==> config.mk <==
export PLATFORM = ihp-sg13g2
export DESIGN_NAME = reg_list_sequencer
export DESIGN_NICKNAME = d
export VERILOG_FILES = /design/src/rtl/reg_list_sequencer_pkg.sv /design/src/rtl/reg_list_sequencer_lowest_set_bit_enc.sv /design/src/rtl/reg_list_sequencer.sv
export SDC_FILE = /design/constraint.sdc
export NUM_CORES = 1
export LEC_CHECK = 0
export BUFFER_PORTS_ARGS = -buffer_cell sg13g2_buf_4
export CAP_MARGIN = 20
export CORE_MARGIN = 20
export CORE_UTILIZATION = 40
export CTS_CLUSTER_DIAMETER = 120
export CTS_CLUSTER_SIZE = 7
export DETAILED_ROUTE_END_ITERATION = 6
export PLACE_DENSITY = 0.67
export SETUP_SLACK_MARGIN = 0.15
export SYNTH_ARGS = -nofsm -noshare
export SYNTH_HDL_FRONTEND = slang
export SYNTH_SLANG_ARGS = --single-unit
==> constraint.sdc <==
create_clock -name clk_i -period 3 [get_ports clk_i]
set_input_delay 0.3 -clock clk_i [delete_from_list [all_inputs] [get_ports clk_i]]
set_output_delay 0.3 -clock clk_i [all_outputs]
set_load 0.03 [all_outputs]
==> src/rtl/reg_list_sequencer_pkg.sv <==
// Shared definitions for the register-list transfer sequencer.
//   WORD        : data / address width of the datapath
//   ADDR_WIDTH  : register file index width
//   seq_state_t : sequencer FSM states
package reg_list_sequencer_pkg;

  localparam int unsigned WORD       = 32;
  localparam int unsigned ADDR_WIDTH = 4;

  typedef enum logic [1:0] {
    SEQ_IDLE,
    SEQ_ISSUE,
    SEQ_DRAIN,
    SEQ_DONE
  } seq_state_t;

endpackage

==> src/rtl/reg_list_sequencer_lowest_set_bit_enc.sv <==
// Combinational priority encoder: index of the lowest set bit of vec_i.
//   vec_i   : input bit vector
//   valid_o : 1 when any bit of vec_i is set
//   idx_o   : index of the lowest set bit (0 when vec_i is zero)
module lowest_set_bit_enc #(
  parameter int unsigned WIDTH = 16,
  parameter int unsigned IDX_W = 4
) (
  input  logic [WIDTH-1:0] vec_i,
  output logic             valid_o,
  output logic [IDX_W-1:0] idx_o
);

  always_comb begin
    valid_o = |vec_i;
    idx_o   = '0;
    // Scan high-to-low so the lowest set bit is the last one to win.
    for (int unsigned i = 0; i < WIDTH; i++) begin
      if (vec_i[WIDTH-1-i]) begin
        idx_o = IDX_W'(WIDTH-1-i);
      end
    end
  end

endmodule

==> src/rtl/reg_list_sequencer.sv <==
// Multi-register transfer controller for PUSH/POP/LDM/STM.
// Walks the register list lowest-to-highest, one register per cycle, issuing
// register-file reads (store) or memory reads (load), then completing each
// transfer one cycle later in a second stage.
//   clk_i, rst_i        : clock, synchronous active-high reset
//   start_i             : launch a transfer (sampled only in IDLE)
//   is_load_i           : 1 = memory -> registers, 0 = registers -> memory
//   dec_before_i        : 1 = decrement-before, 0 = increment-after
//   reg_list_i          : bit n set = transfer register n
//   base_addr_i         : base address
//   reg_rd_addr_o/reg_rd_data_i             : register file read port
//   reg_wr_en_o/reg_wr_addr_o/reg_wr_data_o : register file write port
//   mem_addr_o/mem_rd_en_o/mem_rd_data_i    : data memory read port
//   mem_wr_en_o/mem_wr_data_o               : data memory write port
//   busy_o      : high in any non-IDLE state
//   done_o      : one-cycle pulse at the end of a transfer
//   base_wb_o   : updated base address, valid while done_o is high
module reg_list_sequencer
  import reg_list_sequencer_pkg::*;
#(
  parameter int unsigned REG_NUM   = 16,
  parameter int unsigned ADDR_STEP = 4
) (
  input  logic                  clk_i,
  input  logic                  rst_i,
  input  logic                  start_i,
  input  logic                  is_load_i,
  input  logic                  dec_before_i,
  input  logic [REG_NUM-1:0]    reg_list_i,
  input  logic [WORD-1:0]       base_addr_i,
  output logic [ADDR_WIDTH-1:0] reg_rd_addr_o,
  input  logic [WORD-1:0]       reg_rd_data_i,
  output logic                  reg_wr_en_o,
  output logic [ADDR_WIDTH-1:0] reg_wr_addr_o,
  output logic [WORD-1:0]       reg_wr_data_o,
  output logic [WORD-1:0]       mem_addr_o,
  output logic                  mem_rd_en_o,
  input  logic [WORD-1:0]       mem_rd_data_i,
  output logic                  mem_wr_en_o,
  output logic [WORD-1:0]       mem_wr_data_o,
  output logic                  busy_o,
  output logic                  done_o,
  output logic [WORD-1:0]       base_wb_o
);

  seq_state_t            state_q,    state_d;
  logic [REG_NUM-1:0]    list_q,     list_d;
  logic                  is_load_q,  is_load_d;
  logic [WORD-1:0]       cur_addr_q, cur_addr_d;
  logic [WORD-1:0]       base_wb_q,  base_wb_d;
  logic                  s2_valid_q, s2_valid_d;
  logic [ADDR_WIDTH-1:0] s2_idx_q,   s2_idx_d;
  logic [WORD-1:0]       s2_addr_q,  s2_addr_d;

  logic [WORD-1:0]       pop_cnt;
  logic [WORD-1:0]       span;
  logic                  k_valid;
  logic [ADDR_WIDTH-1:0] k_idx;
  logic [REG_NUM-1:0]    k_mask;
  logic [REG_NUM-1:0]    list_clr;

  lowest_set_bit_enc #(
    .WIDTH (REG_NUM),
    .IDX_W (ADDR_WIDTH)
  ) u_lsb (
    .vec_i   (list_q),
    .valid_o (k_valid),
    .idx_o   (k_idx)
  );

  // Number of registers in the incoming list and the byte span it covers.
  always_comb begin
    pop_cnt = '0;
    for (int unsigned i = 0; i < REG_NUM; i++) begin
      pop_cnt = pop_cnt + WORD'(reg_list_i[i]);
    end
    span = WORD'(ADDR_STEP) * pop_cnt;
  end

  always_comb begin
    k_mask        = '0;
    k_mask[k_idx] = 1'b1;
    list_clr      = list_q & ~k_mask;
  end

  always_comb begin
    state_d    = state_q;
    list_d     = list_q;
    is_load_d  = is_load_q;
    cur_addr_d = cur_addr_q;
    base_wb_d  = base_wb_q;
    s2_valid_d = 1'b0;
    s2_idx_d   = s2_idx_q;
    s2_addr_d  = s2_addr_q;

    reg_rd_addr_o = '0;
    reg_wr_en_o   = 1'b0;
    reg_wr_addr_o = '0;
    reg_wr_data_o = '0;
    mem_addr_o    = '0;
    mem_rd_en_o   = 1'b0;
    mem_wr_en_o   = 1'b0;
    mem_wr_data_o = '0;
    done_o        = 1'b0;
    base_wb_o     = '0;
    busy_o        = (state_q != SEQ_IDLE);

    // Stage 2 completes the transfer issued in the previous cycle. It can
    // overlap an issue: for loads the issue owns mem_addr_o (read) while
    // stage 2 writes the register file; for stores stage 2 owns mem_addr_o
    // (write) while the issue only drives the register read address.
    if (s2_valid_q) begin
      if (is_load_q) begin
        reg_wr_en_o   = 1'b1;
        reg_wr_addr_o = s2_idx_q;
        reg_wr_data_o = mem_rd_data_i;
      end else begin
        mem_wr_en_o   = 1'b1;
        mem_addr_o    = s2_addr_q;
        mem_wr_data_o = reg_rd_data_i;
      end
    end

    unique case (state_q)
      SEQ_IDLE: begin
        if (start_i) begin
          list_d     = reg_list_i;
          is_load_d  = is_load_i;
          cur_addr_d = dec_before_i ? (base_addr_i - span) : base_addr_i;
          base_wb_d  = dec_before_i ? (base_addr_i - span)
                                    : (base_addr_i + span);
          state_d    = (|reg_list_i) ? SEQ_ISSUE : SEQ_DONE;
        end
      end

      SEQ_ISSUE: begin
        if (is_load_q) begin
          mem_rd_en_o = 1'b1;
          mem_addr_o  = cur_addr_q;
        end else begin
          reg_rd_addr_o = k_idx;
        end
        list_d     = list_clr;
        cur_addr_d = cur_addr_q + WORD'(ADDR_STEP);
        s2_valid_d = k_valid;
        s2_idx_d   = k_idx;
        s2_addr_d  = cur_addr_q;
        if (list_clr == '0) begin
          state_d = SEQ_DRAIN;
        end
      end

      SEQ_DRAIN: begin
        state_d = SEQ_DONE;
      end

      SEQ_DONE: begin
        done_o    = 1'b1;
        base_wb_o = base_wb_q;
        state_d   = SEQ_IDLE;
      end

      default: begin
        state_d = SEQ_IDLE;
      end
    endcase
  end

  always_ff @(posedge clk_i) begin
    if (rst_i) begin
      state_q    <= SEQ_IDLE;
      list_q     <= '0;
      is_load_q  <= 1'b0;
      cur_addr_q <= '0;
      base_wb_q  <= '0;
      s2_valid_q <= 1'b0;
      s2_idx_q   <= '0;
      s2_addr_q  <= '0;
    end else begin
      state_q    <= state_d;
      list_q     <= list_d;
      is_load_q  <= is_load_d;
      cur_addr_q <= cur_addr_d;
      base_wb_q  <= base_wb_d;
      s2_valid_q <= s2_valid_d;
      s2_idx_q   <= s2_idx_d;
      s2_addr_q  <= s2_addr_d;
    end
  end

endmodule

==> ihp-sg13g2_excerpts/config.mk <==
# Excerpt of ihp-sg13g2/config.mk
# A value set with ?= is a default, which the design's own settings replace.
export DONT_USE_CELLS += \
sg13g2_lgcp_1 \
sg13g2_sighold \
sg13g2_slgcp_1 \
sg13g2_dfrbp_2
export IO_PLACER_V ?= Metal2
export IO_PLACER_H ?= Metal3
export CORE_MARGIN ?= 17.5
export PLACE_DENSITY ?= 0.65
export MIN_ROUTING_LAYER    ?= Metal2
export MAX_ROUTING_LAYER    ?= Metal5
==> ihp-sg13g2_excerpts/tech.lef <==
# Excerpt of ihp-sg13g2/lef/sg13g2_tech.lef
LAYER Metal2
  TYPE ROUTING ;
  DIRECTION VERTICAL ;
  PITCH 0.48 ;
  WIDTH 0.20 ;
END Metal2
LAYER Metal3
  TYPE ROUTING ;
  DIRECTION HORIZONTAL ;
  PITCH 0.42 ;
  WIDTH 0.20 ;
END Metal3
LAYER Metal4
  TYPE ROUTING ;
  DIRECTION VERTICAL ;
  PITCH 0.48 ;
  WIDTH 0.20 ;
END Metal4
LAYER Metal5
  TYPE ROUTING ;
  DIRECTION HORIZONTAL ;
  PITCH 0.42 ;
  WIDTH 0.20 ;
END Metal5
# Excerpt of ihp-sg13g2/lef/sg13g2_stdcell.lef
SITE CoreSite
  CLASS CORE ;
  SIZE 0.48 BY 3.78 ;
END CoreSite
==> ihp-sg13g2_excerpts/setRC.tcl <==
# Excerpt of ihp-sg13g2/setRC.tcl
# Resistance in kohm and capacitance in pF, per um of wire. Final timing uses extracted values instead.
set_layer_rc -layer Metal2 -resistance 2.53519E-03 -capacitance 1.69121E-04
set_layer_rc -layer Metal3 -resistance 1.54329E-03 -capacitance 1.82832E-04
set_layer_rc -layer Metal4 -resistance 6.31424E-04 -capacitance 1.66454E-04
set_layer_rc -layer Metal5 -resistance 6.84051E-04 -capacitance 8.57431E-05
set_wire_rc -signal -resistance 2.07259E-03 -capacitance 1.73072E-04
set_wire_rc -clock -resistance 2.48603E-03 -capacitance 1.44812E-04
==> ihp-sg13g2_excerpts/cells.lib <==
/* An excerpt, not the whole library; the values are those that the flow read. It holds, for a
   selection of cell families, the type with the most total area after synthesis of run 1. Some
   cells of the worst setup path after layout of run 1 are included. Delay tables are given for some
   arcs of that path. Further tables are examples, with their first few index points only. Other
   cells, attributes and tables are omitted. */
/* ihp-sg13g2/lib/sg13g2_stdcell_typ_1p20V_25C.lib */
library (sg13g2_stdcell_typ_1p20V_25C) {
  delay_model : table_lookup;
  capacitive_load_unit (1,pf);
  leakage_power_unit : "1pW";
  time_unit : "1ns";
  voltage_unit : "1V";
  nom_temperature : 25;
  nom_voltage : 1.2;
  operating_conditions (sg13g2_stdcell_typ_1p20V_25C) {
    process : 1;
    temperature : 25;
    voltage : 1.2;
  }
  lu_table_template (TIMING_DELAY_7x7ds1) {
    variable_1 : input_net_transition;
    variable_2 : total_output_net_capacitance;
  }
  power_lut_template (passive_POWER_7x1ds1) {
    variable_1 : input_transition_time;
  }
  cell (sg13g2_a21oi_1) {
    area : 9.072;
    cell_leakage_power : 114.477;
    pin (Y) {
      direction : "output";
      function : "!((A1*A2)+B1)";
      max_capacitance : 0.3;
    }
    pin (A1) {
      direction : "input";
      capacitance : 0.00301392;
    }
    pin (A2) {
      direction : "input";
      capacitance : 0.00304949;
    }
    pin (B1) {
      direction : "input";
      capacitance : 0.00287829;
    }
  }
  cell (sg13g2_and2_1) {
    area : 9.072;
    cell_leakage_power : 137.61;
    pin (X) {
      direction : "output";
      function : "(A*B)";
      max_capacitance : 0.3;
    }
    pin (A) {
      direction : "input";
      capacitance : 0.00254256;
    }
    pin (B) {
      direction : "input";
      capacitance : 0.00253612;
    }
  }
  cell (sg13g2_buf_1) {
    area : 7.2576;
    cell_leakage_power : 110.317;
    pin (X) {
      direction : "output";
      function : "A";
      max_capacitance : 0.3;
      timing () {
        related_pin : "A";
        timing_sense : positive_unate;
        timing_type : combinational;
        cell_fall (TIMING_DELAY_7x7ds1) {
          index_1 ("0.0186, 0.0966, 0.174, 0.3294, 0.6408, 1.263, 2.5074");
          index_2 ("0.001, 0.0234, 0.039, 0.0648, 0.108, 0.18, 0.3");
          values ( \
            "0.0526983, 0.107891, 0.142774, 0.200168, 0.296146, 0.455843, 0.722237", \
            "0.0854813, 0.142136, 0.177085, 0.234525, 0.330515, 0.491617, 0.756459", \
            "0.105421, 0.163464, 0.198522, 0.256115, 0.352066, 0.511884, 0.778005", \
            "0.132725, 0.194589, 0.229552, 0.287209, 0.383192, 0.54323, 0.809102", \
            "0.16867, 0.237272, 0.27227, 0.32979, 0.425438, 0.585066, 0.851331", \
            "0.212305, 0.292907, 0.329177, 0.387075, 0.482603, 0.641712, 0.908017", \
            "0.262584, 0.362418, 0.402889, 0.463657, 0.559591, 0.719389, 0.985341" \
          );
        }
      }
    }
    pin (A) {
      direction : "input";
      capacitance : 0.00226339;
    }
  }
  cell (sg13g2_dfrbpq_1) {
    area : 48.9888;
    cell_leakage_power : 510.516;
    pin (Q) {
      direction : "output";
      function : "IQ";
      max_capacitance : 0.3;
    }
    pin (CLK) {
      direction : "input";
      capacitance : 0.00276968;
      internal_power () {
        rise_power (passive_POWER_7x1ds1) {
          index_1 ("0.0186, 0.0966, 0.174");
          values ( \
            "0.0110468, 0.0106605, 0.0106869" \
          );
        }
      }
    }
    pin (D) {
      direction : "input";
      capacitance : 0.00141962;
    }
    pin (RESET_B) {
      direction : "input";
      capacitance : 0.00508666;
    }
    ff (IQ,IQN) {
      clear : "RESET_B'";
      clocked_on : "CLK";
      next_state : "D";
    }
  }
  cell (sg13g2_nand2_1) {
    area : 7.2576;
    cell_leakage_power : 81.2456;
    pin (Y) {
      direction : "output";
      function : "!(A*B)";
      max_capacitance : 0.3;
    }
    pin (A) {
      direction : "input";
      capacitance : 0.00288593;
    }
    pin (B) {
      direction : "input";
      capacitance : 0.00297812;
    }
  }
  cell (sg13g2_o21ai_1) {
    area : 9.072;
    pin (Y) {
      direction : "output";
      function : "!((A1+A2)*B1)";
      max_capacitance : 0.3;
      timing () {
        related_pin : "A1";
        timing_sense : negative_unate;
        timing_type : combinational;
        cell_rise (TIMING_DELAY_7x7ds1) {
          index_1 ("0.0186, 0.0966, 0.174, 0.3294, 0.6408, 1.263, 2.5074");
          index_2 ("0.001, 0.0234, 0.039, 0.0648, 0.108, 0.18, 0.3");
          values ( \
            "0.0668415, 0.223627, 0.330984, 0.508018, 0.804765, 1.29807, 2.12143", \
            "0.0953483, 0.256032, 0.363672, 0.540956, 0.837477, 1.33134, 2.15476", \
            "0.113884, 0.283765, 0.391799, 0.569293, 0.86581, 1.36012, 2.18272", \
            "0.14018, 0.334521, 0.447091, 0.626565, 0.923634, 1.41808, 2.24234", \
            "0.177062, 0.419033, 0.545726, 0.737104, 1.04045, 1.5361, 2.35958", \
            "0.230108, 0.545586, 0.69841, 0.92049, 1.25197, 1.76604, 2.59242", \
            "0.311662, 0.729801, 0.929623, 1.20332, 1.59581, 2.17108, 3.04503" \
          );
        }
      }
    }
    pin (A1) {
      direction : "input";
      capacitance : 0.00337155;
    }
    pin (A2) {
      direction : "input";
      capacitance : 0.0033406;
    }
    pin (B1) {
      direction : "input";
      capacitance : 0.00320963;
    }
  }
}
---- The excerpt's cells in the synthesized netlist of run 1 ----
cells by type
  cell                           count  area of all instances (sq um)
  dfrbpq_1                       120    5,878.7
  and2_1                         136    1,233.8
  nand2_1                        163    1,183.0
  buf_1                          144    1,045.1
  a21oi_1                        112    1,016.1
  o21ai_1                        102    925.3
  types not in the excerpt (31)  660    6,770.9
  total                          1,437  18,052.9

---- Slew, load and delay along the final worst setup path of run 1 ----
With extracted wires. A load is pins plus wire; the timer also models wire resistance, so a delay can differ from the table's value at that load.
launch
  path type ............................... in2reg
  arrival at the input port ............... 0.3000 ns
arcs
  cell      pins     edge in and out  input wire delay (ns)  input transition (ns)  load capacitance (pF)  arc delay (ns)
  buf_4     A to X   fall to fall     0.0001                 0.0001                 0.0289                 0.0727
  o21ai_1   A1 to Y  fall to rise     0.0002                 0.0350                 0.0079                 0.1215
  nand4_1   B to Y   rise to fall     0.0000                 0.1111                 0.0039                 0.1248
  buf_2     A to X   fall to fall     0.0000                 0.0925                 0.0204                 0.1217
  a21o_1    A2 to X  fall to fall     0.0006                 0.0446                 0.0158                 0.1537
  a221oi_1  A2 to Y  fall to rise     0.0001                 0.0647                 0.0160                 0.2710
  nor4_2    B to Y   rise to fall     0.0002                 0.2584                 0.0122                 0.1188
  xor2_1    B to X   fall to fall     0.0001                 0.0781                 0.0114                 0.1336
  o21ai_1   A1 to Y  fall to rise     0.0001                 0.1047                 0.0162                 0.2068
  xnor2_1   A to Y   rise to rise     0.0002                 0.1904                 0.0088                 0.1539
  nand3_1   C to Y   rise to fall     0.0001                 0.1156                 0.0081                 0.1324
  buf_1     A to X   fall to fall     0.0000                 0.0950                 0.0194                 0.1312
  and4_1    C to X   fall to fall     0.0000                 0.0691                 0.0306                 0.1727
  buf_1     A to X   fall to fall     0.0014                 0.1034                 0.0221                 0.1404
  o21ai_1   A1 to Y  fall to rise     0.0004                 0.0774                 0.0157                 0.1928
  nand2_1   B to Y   rise to fall     0.0001                 0.1962                 0.0101                 0.1281
  a221oi_1  B2 to Y  fall to rise     0.0002                 0.0870                 0.0031                 0.1512
at the end point
  data arrival time ....................... 2.8310 ns
  required time ........................... 3.2427 ns
  slack ................................... 0.4117 ns

==> results.cfg, run 1 <==
[outcome]
status = finished with violations
violations = fanout limit

[worst_hold_path]
worstHoldStart = is_load_i
holdPathEnd = is_load_q
hold_class = primary input to flip-flop
worst_hold_path.num_cells = 3

[setup_path]
cp-end-kind = flip-flop
crit_fanout = 6
crit_family = compound AO/OA/AOI/OAI gates
critPathKind = primary input to flip-flop
path_depth = 17
path_cells = buf_4 -> o21ai_1 -> nand4_1 -> buf_2 -> a21o_1 -> a221oi_1 -> nor4_2 -> xor2_1 -> o21ai_1 -> xnor2_1 -> nand3_1 -> buf_1 -> and4_1 -> buf_1 -> o21ai_1 -> nand2_1 -> a221oi_1
cp_common_cell = o21ai_1
reg2reg_depth = 13
path_buf_inv = 4
rr_endpoint = cur_addr_q[31]
cp.required_ps = 3240
critPathLaunchType = primary input
cp.arrival_ps = 2830
cp_slowest_cell = a221oi_1
regToRegStartpoint = cur_addr_q[2]
crit_path_max_incr_delay_ps = 270
reg2reg_slack_ps = 610

[sta]
drv_slew = 0
setup_tns_ps = 0
rsz0062_at_grt = no
hold_violations = 0
setup_viol = 0
tightest_slew_ps = 428
skew_ps = 37.5
fin_hold_ws_ps = 111
slew_headroom_pct = 82.9
layout_min_cycle_time_ps = 2590
fanout_violations = 1
fin_crit_sh_pct = 86.3
fmaxAchievable_ghz = 0.386

[global_routing]
grt_pass1_vias = 11200
gr-total-overflow = 0
antenna_found_initial = 0
grt_pass1_wl_microns = 77200
grt_max_degree = 17
gr-usage-all-layers_pct = 10.3

[route]
metal2_length_microns = 22700
ant_nets = 0
vias_per_cell = 6.03
metal3_length_microns = 26300
wl_per_cell_microns = 27.6
drt_iter0_drc = 588
drt_first_pass_iters = 5
vias = 11100
wl_metal4_microns = 1660
drc_errors = 0
wl_microns = 50700

[synthesis]
synth_top_area_share_pct = 32.6
synth_area_sq_mm = 0.0181
synthFlopType = dfrbpq_1
synth.largest_area_cell = dfrbpq_1
ys_seq_area_share_pct = 32.6
ys_ff_latch = 120
syn_avg_cell_area_sq_um = 12.6
synth_cell_types = 37
ys_warn_count = 1
yosysMostFrequentCell = nand2_1
synthCells = 1437
synth.area.top_cells = dfrbpq_1 (33%), and2_1 (6.8%), nand2_1 (6.6%)
synth_common_cells = nand2_1 (163), buf_1 (144), and2_1 (136)

[cts]
cts_hold_buf = 0
cts-root-buf = buf_8
clock-sinks = 120
htree_num_levels = 5
cts_max_path_buffers = 3
cts_buffers = 49
clkTransAtPathRegs_ps = 20
clk_latency_ps = 390
tritoncts = built

[run]
cap_violations = 0

[power_and_ir_drop]
netSwitchingFraction_pct = 28.6
p_per_area_mw_per_mm2 = 279
internal_power_mw = 4.77
p_seq_share_pct = 38.8
combPwrFrac_pct = 27.4
clkPwrFrac_pct = 33.7
p_leak_nw = 1410
ir_drop_uv = 9470
p_sw_mw = 1.91

[die]
ioPinCount = 258
rows = 55
initial_core_util_pct = 40.9
taps = 0
die_w_microns = 252
dieArea_sq_mm = 0.0637
coreArea_sq_mm = 0.0441
die_h_microns = 252

[layout]
register_area_sq_mm = 0.00588
n_fill_cell = 2585
synthToLayoutAreaGrowth_pct = 32.4
drive_gt1_share_pct = 17.9
antenna_cells = 0
multi_input_area_sq_mm = 0.0104
nets = 1951

[placed_design]
io_buffers = 257
gp_congestion = 0.648
dp_hpwl_microns = 41700
[kinds of logic after synthesis]
family	count (synthesis)	synth area share (%)
compound gates	333	18.9
xor+xnor	49	3.94
buf+inv	240	9.55
flops	120	32.6
mux	4	0.402
other cells	1	0.0402
simple gates	690	34.6
[stage by stage]
step                instance area (sq um)  utilization (%)  instances  power (mW)  worst slack, ps
global route                        23900             54.2       1840        6.99              161
detailed placement                  22300             50.7       1782        4.42            -13.0
floorplan                           18900                -       1556        3.87              317
CTS                                 23900             54.2       1839        6.68              359
global placement                    22300             50.7       1782        4.39             72.7
finish                              23900             54.2       1840        6.68              412
[layout by cell type (no fill, tap or decap), drive strengths merged]
| cell | count |
|---|---|
| nand4 | 26 |
| xnor2 | 39 |
| nor2 | 88 |
| and2 | 136 |
| nor3 | 70 |
| a221oi | 37 |
| xor2 | 10 |
| buf | 440 |
| a22oi | 59 |
| mux2 | 4 |
| a21oi | 113 |
| a21o | 22 |
| tiehi | 120 |
| or3 | 7 |
| inv | 84 |
| nor2b | 19 |
| and3 | 24 |
| nand3b | 10 |
| and4 | 8 |
| o21ai | 102 |
| or4 | 13 |
| nand2b | 32 |
| or2 | 16 |
| nor4 | 22 |
| dfrbpq | 120 |
| nand2 | 163 |
| nand3 | 56 |
[per-layer routing]
layer / GRT usage, % / up-vias / part of all wire (%)
Metal5: 0 / - / 0.036
Metal3: 18.8 / 290 / 52
Metal4: 0.142 / 4 / 3.3
Metal2: 22.6 / 5110 / 45
Metal1: - / 5690 / -
[worst max path at each step]
| stage | startpoint | end |
|---|---|---|
| detailed placement | reg_list_i[11] | cur_addr_q[30] |
| global placement | reg_list_i[11] | cur_addr_q[20] |
| floorplan | reg_list_i[9] | base_wb_q[13] |
| CTS | reg_list_i[11] | cur_addr_q[30] |
| finish | reg_list_i[7] | cur_addr_q[20] |
| global route | reg_list_i[11] | cur_addr_q[11] |
[registers in the layout, indices dropped and copies added, names as in the netlist]
register,cells
state_q,2
s2_valid_q,1
cur_addr_q,32
s2_idx_q,4
base_wb_q,32
list_q,16
is_load_q,1
s2_addr_q,32
[worst min-delay path: stages]
cell and delay (ps):
buf_4 60, nand2_1 30, a21oi_1 50
[layout make-up]
class	count	area share, %
Multi-Input combinational cell	1076	43.7
Tie cell	120	3.64
Clock inverter	8	0.182
Clock buffer	49	6.29
Inverter	76	1.74
Timing Repair Buffer	391	19.8
Sequential cell	120	24.6
[power groups by stage]
stage	registers [mW]	clock network, mW	logic (mW)
after CTS	2.59	2.27	1.82
final	2.59	2.25	1.83
after floorplan	2.50	0	1.37
after detailed placement	2.61	0	1.81
after global routing	2.61	2.36	2.02
after global placement	2.60	0	1.79
[what timing repair did]
action | 4_1_cts | 5_1_grt
setup buffers | 0 | 1
gates resized for setup | 0 | 0
setup endpoints to repair | 0 | 8
Power figures use the tool's default switching activity.
==> inputs of run 2 (changes only) <==
==> constraint.sdc (replaced) <==
create_clock -name clk_i -period 3 [get_ports clk_i]
set_input_delay 0 -clock clk_i [delete_from_list [all_inputs] [get_ports clk_i]]
set_output_delay 0 -clock clk_i [all_outputs]
set_load 0.03 [all_outputs]
==> run 2 against run 1 <==
Net effect: the flow still finishes with violations (fanout limit); clock-buffer cell count unchanged; sequential share of layout area decreased by 0.82 points; routed wire length increased by 0.56%; non-clock buffer count increased by 51; critical path type unchanged; flip-flop and latch count unchanged; clock power about the same; fmax decreased by 5.7%; sequential power about the same; critical endpoint is now cur_addr_q[14]; die area unchanged; global-route usage increased by 0.15 points; design area increased by 3.4%.
==> results.cfg, run 2 (synthesized netlist as in run 1, its figures left out) <==
[die]
die_w_microns = 252
dieArea_sq_mm = 0.0637
taps = 0
initial_core_util_pct = 40.9
ioPinCount = 258
rows = 55
coreArea_sq_mm = 0.0441
die_h_microns = 252

[layout]
final_cell_mix = buf_4 (258), nand2_1 (163), and2_1 (136)
drive_gt1_share_pct = 17.3
synthToLayoutAreaGrowth_pct = 36.9
nets = 2002
top_regs = base_wb_q: 32 flops, cur_addr_q: 32 flops, s2_addr_q: 32 flops
n_fill_cell = 2502
mostFrequentLayoutCell = buf_4
fin_cells = 1891
antenna_cells = 0

[route]
drc_errors = 0
drt_first_pass_iters = 4
vias_per_cell = 5.97
wl_per_cell_microns = 27.0
wl_microns = 51000
drt_iter0_drc = 736
vias = 11300
ant_nets = 0

[setup_path]
cp_common_cell = a221oi_1
cp-end-kind = flip-flop
path_buf_inv = 6
path_cells = dlygate4sd3_1 -> buf_4 -> xnor2_1 -> o21ai_1 -> a221oi_1 -> buf_1 -> nor4_2 -> xor2_1 -> xnor2_1 -> a21o_1 -> a22oi_1 -> a221oi_1 -> buf_2 -> nor4_1 -> buf_1 -> nand2b_1 -> a221oi_1 -> dlygate4sd3_1
crit_fanout = 8
critPathKind = primary input to flip-flop
cp.arrival_ps = 2990
critPathLaunchType = primary input
crit_family = buffers and inverters
crit_path_max_incr_delay_ps = 390
cp.required_ps = 3250
cp_slowest_cell = dlygate4sd3_1

[sta]
drv_slew = 0
fin_crit_sh_pct = 91.5
skew_ps = 10.8
setup_viol = 0
layout_min_cycle_time_ps = 2750
setup_ws_ps = 254
slew_headroom_pct = 82.0
fanout_violations = 1
setup_tns_ps = 0
hold_violations = 0
fmaxAchievable_ghz = 0.364
tightest_slew_ps = 452
rsz0062_at_grt = no

[cts]
cts_buffers = 49
cts-root-buf = buf_8
clkTransAtPathRegs_ps = 20
clk_latency_ps = 370
tritoncts = built
clock-sinks = 120
htree_num_levels = 5
cts_max_path_buffers = 3

[placed_design]
place_ws_ps = 92.5
gp_congestion = 0.651
dp_hpwl_microns = 41300
io_buffers = 257
place_inst = 1768

[outcome]
violations = fanout limit
status = finished with violations

[global_routing]
grt_max_degree = 17
grt_pass1_vias = 11400
grt_pass1_wl_microns = 78900
gr-total-overflow = 0
gr-usage-all-layers_pct = 10.5
antenna_found_initial = 0

[power_and_ir_drop]
p_per_area_mw_per_mm2 = 271
ir_drop_uv = 7490
p_total_mw = 6.71
p_leak_nw = 1380

[run]
cap_violations = 0

[worst_hold_path]
hold_class = primary input to flip-flop
[run 2: layout make-up]
class / count / area, sq um / area share (%)
Tie cell: 120 / 871 / 3.52
Inverter: 76 / 415 / 1.68
Clock buffer: 49 / 1500 / 6.08
Sequential cell: 120 / 5880 / 23.8
Clock inverter: 8 / 43.5 / 0.176
Multi-Input combinational cell: 1076 / 10500 / 42.3
Timing Repair Buffer: 442 / 5550 / 22.4
[run 2: per-layer routing]
layer   vias to the layer above  wire (microns)  track usage (%)
Metal1                     5807               -                -
Metal2                     5187           23000             23.0
Metal3                      290           26100             19.0
Metal4                        3            1830            0.285
Metal5                        -              10                0
[run 2: power breakdown]
part | switching (mW) | internal [mW]
Clock | 0.644 | 1.59
Sequential | 0.146 | 2.45
Combinational | 1.12 | 0.763
Total | 1.91 | 4.80
[run 2: metrics by stage]
| step | util, % | hold WS, ps | area, sq um |
|---|---|---|---|
| floorplan | - | 106 | 18900 |
| global placement | 50.4 | 178 | 22200 |
| detailed placement | 50.4 | 187 | 22200 |
| CTS | 55.8 | 4.80 | 24600 |
| global route | 56.1 | 16.5 | 24700 |
| finish | 56.1 | 25.9 | 24700 |
[run 2: timing repair]
action / in CTS / in global routing
hold endpoints to repair: 69 / 0
hold buffers: 51 / 0
setup buffers: 0 / 15
endpoints found under the setup margin: 0 / 17
gates resized for setup: 0 / 2
[run 2: path summary, 6_finish.rpt]
| check | cells past startpoint | slack, ps | startpoint | endpoint |
|---|---|---|---|---|
| setup reg to reg | 13 | 490 | cur_addr_q[3] | cur_addr_q[31] |
| hold reg to reg | 2 | 290 | base_wb_q[6] | base_wb_q[6] |
| setup / recovery | 18 | 250 | reg_list_i[0] | cur_addr_q[14] |
| hold / removal | 5 | 30 | reg_list_i[8] | list_q[8] |
[run 2: worst register-to-register path: stages, from the launching register on]
cell      delay, ps
dfrbpq_1        250
and4_1          230
and4_1          250
nand4_1         230
nor2_1          150
and2_1          220
and3_1          200
and2_1          170
nand4_1         220
inv_1            70
a21oi_1          80
nor3_1          140
a21o_1          140
a21oi_1          40
==> inputs of run 3 (changes only) <==
- RECOVER_POWER: not set -> 25
==> run 3 against run 2 <==
Net effect: the flow still finishes with violations (fanout limit); design area fell by 1.5%; worst hold slack better by 0.56 ps; sequential share of layout area up 0.36 points; utilization fell by 0.84 points; global-route usage unchanged; register-to-register slack about the same; sequential power about the same; clock power hardly changed; critical path type unchanged; largest cell class unchanged; largest power group unchanged.
==> results.cfg, run 3 (synthesized netlist as in run 1, its figures left out) <==
[power_and_ir_drop]
p_leak_nw = 1390
p_per_area_mw_per_mm2 = 275
ir_drop_uv = 7490
p_total_mw = 6.69

[die]
die_w_microns = 252
initial_core_util_pct = 40.9
taps = 0
coreArea_sq_mm = 0.0441
die_h_microns = 252
rows = 55
dieArea_sq_mm = 0.0637
ioPinCount = 258

[sta]
fmaxAchievable_ghz = 0.365
setup_tns_ps = 0
skew_ps = 11.9
hold_violations = 0
slew_headroom_pct = 82.1
setup_viol = 0
layout_min_cycle_time_ps = 2740
fanout_violations = 1
drv_slew = 0
rsz0062_at_grt = no
tightest_slew_ps = 450
fin_crit_sh_pct = 91.4

[layout]
top_regs = base_wb_q: 32 flops, cur_addr_q: 32 flops, s2_addr_q: 32 flops
drive_gt1_share_pct = 14.5
final_cell_mix = buf_4 (207), buf_1 (181), nand2_1 (163)
fin_cells = 1891
nets = 2002
final_cell_area_sq_mm = 0.0244
multi_input_area_sq_mm = 0.0105
register_area_sq_mm = 0.00588
n_fill_cell = 2543
mostFrequentLayoutCell = buf_4
antenna_cells = 0
synthToLayoutAreaGrowth_pct = 34.9
post-route-util_pct = 55.2

[cts]
htree_num_levels = 5
clkTransAtPathRegs_ps = 20
cts_buffers = 49
cts_max_path_buffers = 3
tritoncts = built
cts-root-buf = buf_8
clock-sinks = 120
clk_latency_ps = 370

[setup_path]
path_cells = dlygate4sd3_1 -> buf_4 -> xnor2_1 -> xnor2_1 -> xnor2_1 -> xor2_1 -> a21oi_2 -> nor3_2 -> xnor2_1 -> a21o_1 -> a22oi_1 -> a221oi_1 -> buf_2 -> buf_4 -> nor4_2 -> nor2b_1 -> a221oi_1 -> dlygate4sd3_1
cp-end-kind = flip-flop
cp_common_cell = xnor2_1
crit_path_max_incr_delay_ps = 390
cp.arrival_ps = 2990
crit_fanout = 8
cp_slowest_cell = dlygate4sd3_1
reg2reg_slack_ps = 490
critPathKind = primary input to flip-flop
cp.required_ps = 3250
critPathLaunchType = primary input

[placed_design]
place_inst = 1768
dpl_cell_area_sq_mm = 0.0222
gp_congestion = 0.651
io_buffers = 257
dp_hpwl_microns = 41300

[global_routing]
antenna_found_initial = 0
grt_pass1_wl_microns = 78900
gr-total-overflow = 0
grt_pass1_vias = 11400
gr-usage-all-layers_pct = 10.5
grt_max_degree = 17

[route]
wl_microns = 51100
drc_errors = 0
metal3_length_microns = 26100
wl_metal4_microns = 2170
vias = 11300
drt_first_pass_iters = 5
metal2_length_microns = 22700
drt_iter0_drc = 715
wl_per_cell_microns = 27.0
vias_per_cell = 6.00
ant_nets = 0

[outcome]
violations = fanout limit
status = finished with violations

[run]
cap_violations = 0

[worst_hold_path]
hold_class = primary input to flip-flop
-- run 3: cell types whose count changed in the layout (fill, tap and decap cells not counted) --
cell and change:
buf_1 +52, buf_4 -51, buf_2 -1
-- run 3: final cells by class --
type / count / area share, %
multi-input combinational: 1076 / 43.0
sequential: 120 / 24.1
clock inverter: 8 / 0.179
timing repair buffer: 442 / 21.3
tie: 120 / 3.58
clock buffer: 49 / 6.18
inverter: 76 / 1.71
-- run 3: stage by stage --
| stage | hold slack [ps] | worst slack [ps] |
|---|---|---|
| after floorplan | 106 | 617 |
| after global placement | 178 | 182 |
| after detailed placement | 187 | 92.5 |
| after CTS | 4.80 | 164 |
| after global routing | 16.5 | 114 |
| final | 26.5 | 259 |
-- run 3: worst paths after layout --
kind                                    start             end  cells past startpoint
worst max-delay path            reg_list_i[0]  cur_addr_q[14]                     18
worst min-delay path            reg_list_i[8]       list_q[8]                      5
worst max register to register  cur_addr_q[3]  cur_addr_q[31]                     13
worst min register to register   base_wb_q[6]    base_wb_q[6]                      2
-- run 3: critical path, delay by kind of cell --
kind            cells  cell delay [ps]
xor+xnor            5              790
simple gates        3              400
compound gates      5              730
buf+inv             5             1070
-- run 3: timing repair --
action / 4_1_cts / 5_1_grt
resized for setup: 0 / 2
setup buffers: 0 / 15
endpoints found under the setup margin: 0 / 17
hold endpoints to repair: 69 / 0
hold buffers: 51 / 0
-- run 3: layer usage --
metal   GRT usage, %  share of wire [%]  vias to the layer above
Metal3          19.0                 51                      328
Metal4         0.285                4.2                       12
Metal1             -                  -                     5803
Metal2          23.0                 45                     5198
Metal5             0               0.13                        -
-- run 3: power breakdown --
part           total (mW)  internal, mW  switching [mW]
clock network        2.23          1.59           0.644
logic                1.87         0.747            1.12
registers            2.59          2.45           0.145
total                6.69          4.78            1.91
